$ cat src/rtl/keypad_pkg.sv
// keypad_pkg: shared types and helpers for the keypad scanner.
// Holds the scan FSM state encoding and a width helper.
package keypad_pkg;

  typedef enum logic [1:0] {
    ST_SCAN,
    ST_DEBOUNCE,
    ST_HOLD,
    ST_RELEASE
  } state_e;

  // Index width that stays at least one bit for single-entry ranges
  function automatic int clog2_min1(input int n);
    return (n <= 1) ? 1 : $clog2(n);
  endfunction

endpackage

$ cat src/rtl/row_sequencer.sv
// row_sequencer: one-hot ring driving the keypad rows.
// Steps to the next row on advance_i, wrapping to row 0.
module row_sequencer
  import keypad_pkg::*;
#(
  parameter  int NUM_ROWS = 4,
  localparam int RW       = clog2_min1(NUM_ROWS)
) (
  input  logic                clk_i,
  input  logic                rst_i,
  input  logic                advance_i,
  output logic [RW-1:0]       idx_o,
  output logic [NUM_ROWS-1:0] row_o
);

  logic [RW-1:0]       idx_q, idx_d;
  logic [NUM_ROWS-1:0] row_q, row_d;

  // Next row: rotate the one-hot and bump the index together
  always_comb begin
    idx_d = idx_q;
    row_d = row_q;
    if (advance_i) begin
      if (idx_q == RW'(NUM_ROWS - 1)) begin
        idx_d = '0;
      end else begin
        idx_d = idx_q + RW'(1);
      end
      row_d = {row_q[NUM_ROWS-2:0], row_q[NUM_ROWS-1]};
    end
  end

  // Row register, reset to row 0 so the drive is never all-zero
  always_ff @(posedge clk_i or posedge rst_i) begin
    if (rst_i) begin
      idx_q <= '0;
      row_q <= NUM_ROWS'(1);
    end else begin
      idx_q <= idx_d;
      row_q <= row_d;
    end
  end

  assign idx_o = idx_q;
  assign row_o = row_q;

endmodule

$ cat src/rtl/keypad_scanner.sv
// keypad_scanner: matrix keypad scan, debounce and key encoding.
// One key at a time; code = row * NUM_COLS + col.
module keypad_scanner
  import keypad_pkg::*;
#(
  parameter int NUM_ROWS       = 4,
  parameter int NUM_COLS       = 4,
  parameter int DEBOUNCE_SCANS = 4,
  parameter int SYNC_STAGES    = 2
) (
  input  logic                                  clk_div,
  input  logic                                  rst,
  input  logic                                  scan_tick,
  input  logic [NUM_COLS-1:0]                   col,
  output logic [NUM_ROWS-1:0]                   row,
  output logic [$clog2(NUM_ROWS*NUM_COLS)-1:0]  key_code,
  output logic                                  key_valid,
  output logic                                  key_down
);

  localparam int RW  = clog2_min1(NUM_ROWS);
  localparam int CCW = clog2_min1(NUM_COLS);
  localparam int CW  = $clog2(NUM_ROWS * NUM_COLS);
  localparam int NW  = $clog2(DEBOUNCE_SCANS + 1);

  localparam logic [NW-1:0] CNT_ONE  = NW'(1);
  localparam logic [NW-1:0] CNT_DONE = NW'(DEBOUNCE_SCANS);

  logic [NUM_COLS-1:0] sync_q [SYNC_STAGES];
  logic [NUM_COLS-1:0] col_s;

  state_e        state_q, state_d;
  logic [NW-1:0] cnt_q, cnt_d;
  logic [CCW-1:0] cand_q, cand_d;
  logic [CW-1:0] code_q, code_d;
  logic          valid_q, valid_d;
  logic          down_q, down_d;

  logic          adv;
  logic [RW-1:0] row_idx;

  logic [CCW-1:0]      hit_c;
  logic                col_one;
  logic [NUM_COLS-1:0] cand_mask;
  logic                cand_hit;
  logic [NW-1:0]       cnt_inc;
  logic [CW-1:0]       code_hit;
  logic [CW-1:0]       code_cand;

  // Column synchroniser chain for the asynchronous returns
  always_ff @(posedge clk_div or posedge rst) begin
    if (rst) begin
      for (int i = 0; i < SYNC_STAGES; i++) begin
        sync_q[i] <= '0;
      end
    end else begin
      sync_q[0] <= col;
      for (int i = 1; i < SYNC_STAGES; i++) begin
        sync_q[i] <= sync_q[i-1];
      end
    end
  end

  assign col_s = sync_q[SYNC_STAGES-1];

  row_sequencer #(
    .NUM_ROWS (NUM_ROWS)
  ) u_rows (
    .clk_i     (clk_div),
    .rst_i     (rst),
    .advance_i (adv),
    .idx_o     (row_idx),
    .row_o     (row)
  );

  // Column encoder: index of the set bit, meaningful when one-hot
  always_comb begin
    hit_c = '0;
    for (int i = 0; i < NUM_COLS; i++) begin
      if (col_s[i]) begin
        hit_c = CCW'(i);
      end
    end
  end

  assign col_one   = ($countones(col_s) == 1);
  assign cand_mask = NUM_COLS'(1) << cand_q;
  assign cand_hit  = |(col_s & cand_mask);
  assign cnt_inc   = cnt_q + CNT_ONE;
  assign code_hit  = CW'(int'(row_idx) * NUM_COLS + int'(hit_c));
  assign code_cand = CW'(int'(row_idx) * NUM_COLS + int'(cand_q));

  // Scan FSM: only tick cycles move state; valid drops after one cycle
  always_comb begin
    state_d = state_q;
    cnt_d   = cnt_q;
    cand_d  = cand_q;
    code_d  = code_q;
    valid_d = 1'b0;
    down_d  = down_q;
    adv     = 1'b0;
    if (scan_tick) begin
      unique case (state_q)
        ST_SCAN: begin
          if (col_one) begin
            cand_d = hit_c;
            if (CNT_ONE == CNT_DONE) begin
              state_d = ST_HOLD;
              cnt_d   = '0;
              code_d  = code_hit;
              valid_d = 1'b1;
              down_d  = 1'b1;
            end else begin
              state_d = ST_DEBOUNCE;
              cnt_d   = CNT_ONE;
            end
          end else begin
            adv = 1'b1;
          end
        end
        ST_DEBOUNCE: begin
          if (col_s == cand_mask) begin
            if (cnt_inc == CNT_DONE) begin
              state_d = ST_HOLD;
              cnt_d   = '0;
              code_d  = code_cand;
              valid_d = 1'b1;
              down_d  = 1'b1;
            end else begin
              cnt_d = cnt_inc;
            end
          end else begin
            state_d = ST_SCAN;
            cnt_d   = '0;
            adv     = 1'b1;
          end
        end
        ST_HOLD: begin
          if (!cand_hit) begin
            if (CNT_ONE == CNT_DONE) begin
              state_d = ST_SCAN;
              cnt_d   = '0;
              down_d  = 1'b0;
              adv     = 1'b1;
            end else begin
              state_d = ST_RELEASE;
              cnt_d   = CNT_ONE;
            end
          end
        end
        ST_RELEASE: begin
          if (cand_hit) begin
            state_d = ST_HOLD;
            cnt_d   = '0;
          end else if (cnt_inc == CNT_DONE) begin
            state_d = ST_SCAN;
            cnt_d   = '0;
            down_d  = 1'b0;
            adv     = 1'b1;
          end else begin
            cnt_d = cnt_inc;
          end
        end
        default: begin
          state_d = ST_SCAN;
          cnt_d   = '0;
        end
      endcase
    end
  end

  // FSM, counter and output registers
  always_ff @(posedge clk_div or posedge rst) begin
    if (rst) begin
      state_q <= ST_SCAN;
      cnt_q   <= '0;
      cand_q  <= '0;
      code_q  <= '0;
      valid_q <= 1'b0;
      down_q  <= 1'b0;
    end else begin
      state_q <= state_d;
      cnt_q   <= cnt_d;
      cand_q  <= cand_d;
      code_q  <= code_d;
      valid_q <= valid_d;
      down_q  <= down_d;
    end
  end

  assign key_code  = code_q;
  assign key_valid = valid_q;
  assign key_down  = down_q;

endmodule

$ cat config.mk
export PLATFORM = ihp-sg13g2
export DESIGN_NAME = keypad_scanner
export DESIGN_NICKNAME = d
export VERILOG_FILES = /design/src/rtl/keypad_pkg.sv /design/src/rtl/row_sequencer.sv /design/src/rtl/keypad_scanner.sv
export SDC_FILE = /design/constraint.sdc
export NUM_CORES = 1
export LEC_CHECK = 0
export BUFFER_PORTS_ARGS = -buffer_cell sg13g2_buf_2
export CORE_MARGIN = 20
export CORE_UTILIZATION = 45
export CTS_BUF_LIST = sg13g2_buf_8
export CTS_CLUSTER_SIZE = 4
export DETAILED_ROUTE_END_ITERATION = 10
export GPL_TIMING_DRIVEN = 0
export HOLD_SLACK_MARGIN = 0.1
export PLACE_DENSITY_LB_ADDON = 0.2
export SYNTH_ARGS = -nofsm -noshare
export SYNTH_HDL_FRONTEND = slang
export SYNTH_SLANG_ARGS = --single-unit
$ cat constraint.sdc
create_clock -name clk_div -period 2.9 [get_ports clk_div]
set_clock_uncertainty 0.15 [all_clocks]
set_input_delay 0.145 -clock clk_div [delete_from_list [all_inputs] [get_ports clk_div]]
set_output_delay 0.145 -clock clk_div [all_outputs]
set_load 0.02 [all_outputs]
==> reports/results.txt <==
final setup vio count: 0
VDD IR max: 3146 uV
Synth Cell Area: 2146 um2
CTS Sinks: 27
Int Pwr: 0.0008196 W
post-layout min period: 1.540 ns
Clock transition at path regs: 0.03 ns
part of the power in registers: 0.628
# H-tree levels: 2
initial antenna violation count: 0
fraction of layout cells with a size suffix above 1: 0.1799
worst-margin pin slew: 0.4042 ns
area delta synth->final: 19.95%
outcome: complete, no violations
IO buf count: 16
fmax: 649.2 MHz
vias in the first global route: 857
max-fanout violation count: 0
Tcrit/Tclk final: 0.5311
n_taps: 0
CP Max Fanout: 8
top-area cell type share of the netlist area: 0.6163
largest net degree at the start of global routing: 9
slew margin rel.: 0.8388
drt wl/cell: 23.34 um
total number of vias: 831
Final Total Pwr: 0.001035 W
TritonRoute pass-1 iters: 3
Core ar.: 4411 um2
post-CTS sizing: 0
WS Path Type: reg -> reg
dpl hpwl: 2362 um
Slew Viols, Final: 0
Tot GR Track Use: 0.04058
Die ar.: 11900 um2
number of synthesis warnings: 1
DRT iter0 DRCs: 17
# rows: 17
Clock Path Buffers: 2
Synth area leaders: dfrbpq_1 62%, mux2_1 7.6%, inv_1 3.8%, a21oi_1 3.4%, nor2_1 3.0%
Final Hold Viols: 0
IO Count: 17
CTS tree: done
setup TNS: 0 ns
Max-Cap Viols: 0
critical path arrival: 1.41 ns
Primary FF master, synth: dfrbpq_1
Yosys reg bits: 27
CP endpoint kind: flip-flop
Worst-Skew Late Latency: 0.14 ns
Seq/Total Area, Yosys: 0.6163
Hold Path Class: in -> async
combinational cell fraction of total power: 0.167
Pwr Density: 402.0 nW/um2
Avg Vias per Cell: 5.978
most instantiated library cell after synthesis: dfrbpq_1
Pleak: 132.9 nW
NetSw: 0.0002153 W
grt total ovfl: 0
postcts setup bufs: 0
global-route wire length before repair: 5306 um
most frequent cells after synthesis: 27 x dfrbpq_1, 15 x inv_1, 9 x mux2_1, 9 x nor2_1, 8 x a21oi_1
synthesized area per cell: 20.44 um2
worst path required time: 2.77 ns
Clk network pwr share: 0.205
die width: 109.1 um
top cell type by total area after synthesis: dfrbpq_1
total CTS buffers: 5
Root Buffer: buf_8
unrepaired setup endpoints after global routing: false
DRC viols: 0
CP Launch Type: flip-flop
Net Sw Frac: 0.2080
initial core utilization: 0.4866
ant diodes: 0
DRT antenna net count: 0
Die Y: 109.1 um
WL final: 3244 um
gp weighted congestion: 0.5029
Synth cell types: 26
Post-Syn Instances: 105
net count after synthesis: 112
final net count: 147
## worst paths after layout
path	from	slack (ns)	endpoint	cells past startpoint
worst max register to register	col_s[3]	1.36	key_code[3]	5
worst min-delay path	rst	0.12	key_down	2
worst min register to register	cnt_q[2]	0.12	cnt_q[2]	2
max in group asynchronous	rst	1.67	col_s[0]	5
worst max-delay path	col_s[3]	1.36	key_code[3]	5
min in group clk_div	cnt_q[2]	0.12	cnt_q[2]	2
## cell type report
cell class / instances / area, um2
fillers: 223 / 1836
flip-flops and latches: 27 / 1323
multi-input cells: 63 / 742.1
repair buffers: 28 / 304.8
clock buffers: 5 / 117.9
inverters: 15 / 81.65
clock inverters: 1 / 5.443
## routing by layer
metal / vias to the layer above / wire [um] / GRT usage
Metal1: 450 / - / -
Metal2: 370 / 1751 / 0.1020
Metal3: 11 / 1461 / 0.06484
Metal4: 0 / 31 / 0
Metal5: - / 0 / 0
## worst max-delay path: stages, from the launching register on
cell and delay, ns:
dfrbpq_1 0.24, nand2b_1 0.11, o21ai_1 0.11, a221oi_1 0.18, nor4_2 0.39, mux2_1 0.24
## per-stage QoR
stage | utilization | cells | worst slack [ns] | cell area [um2] | hold WS [ns]
final | 0.5837 | 139 | 1.360 | 2575 | 0.1206
after global routing | 0.5837 | 139 | 1.228 | 2575 | 0.1327
after CTS | 0.5837 | 139 | 1.347 | 2575 | 0.1175
after detailed placement | 0.5261 | 125 | 1.359 | 2321 | 0.03422
after global placement | 0.5195 | 121 | 1.388 | 2292 | 0.03423
after floorplan | - | 105 | 1.544 | 2146 | 0.02723
## repair_timing
action                                 4_1_cts  5_1_grt
setup endpoints to repair                    0        0
endpoints found under the hold margin        8        0
hold buffers                                 8        0
## power groups by stage
stage	Sequential [W]	Clock (W)	Combinational (W)
floorplan	0.000652	0	0.000115
global placement	0.000650	0	0.000164
detailed placement	0.000654	0	0.000168
CTS	0.000649	0.000218	0.000175
global route	0.000657	0.000230	0.000190
finish	0.000650	0.000212	0.000173
## state kept, by name, summed over array words and instances (netlist names)
| signal | cells |
|---|---|
| u_rows.idx_o | 2 |
| cand_q | 2 |
| key_down | 1 |
| u_rows.row_o | 4 |
| sync_q | 4 |
| key_code | 4 |
| col_s | 4 |
| state_q | 2 |
| key_valid | 1 |
| cnt_q | 3 |
## placed cells by master, fill, tap and decap left out, types with 3 or more instances in the layout
cell type / instances
dfrbpq_1: 27
inv_1: 16
buf_2: 16
nor2_1: 9
mux2_1: 9
a21oi_1: 8
dlygate4sd3_1: 8
buf_8: 5
nand2_1: 4
nand2b_1: 4
buf_1: 4
nand3b_1: 3
o21ai_1: 3
nor3_1: 3
## kinds of logic (layout without fill, tap and decap cells)
logic type,count (synthesis),after routing,synth area share
AO/OA/AOI/OAI,17,17,0.08281
XOR/XNOR,3,3,0.02029
buffers and inverters,15,49,0.03804
flip-flops,27,27,0.6163
multiplexers,10,10,0.09383
AND/OR/NAND/NOR,33,33,0.1488
Note: power is estimated with default switching activity, not from simulation.
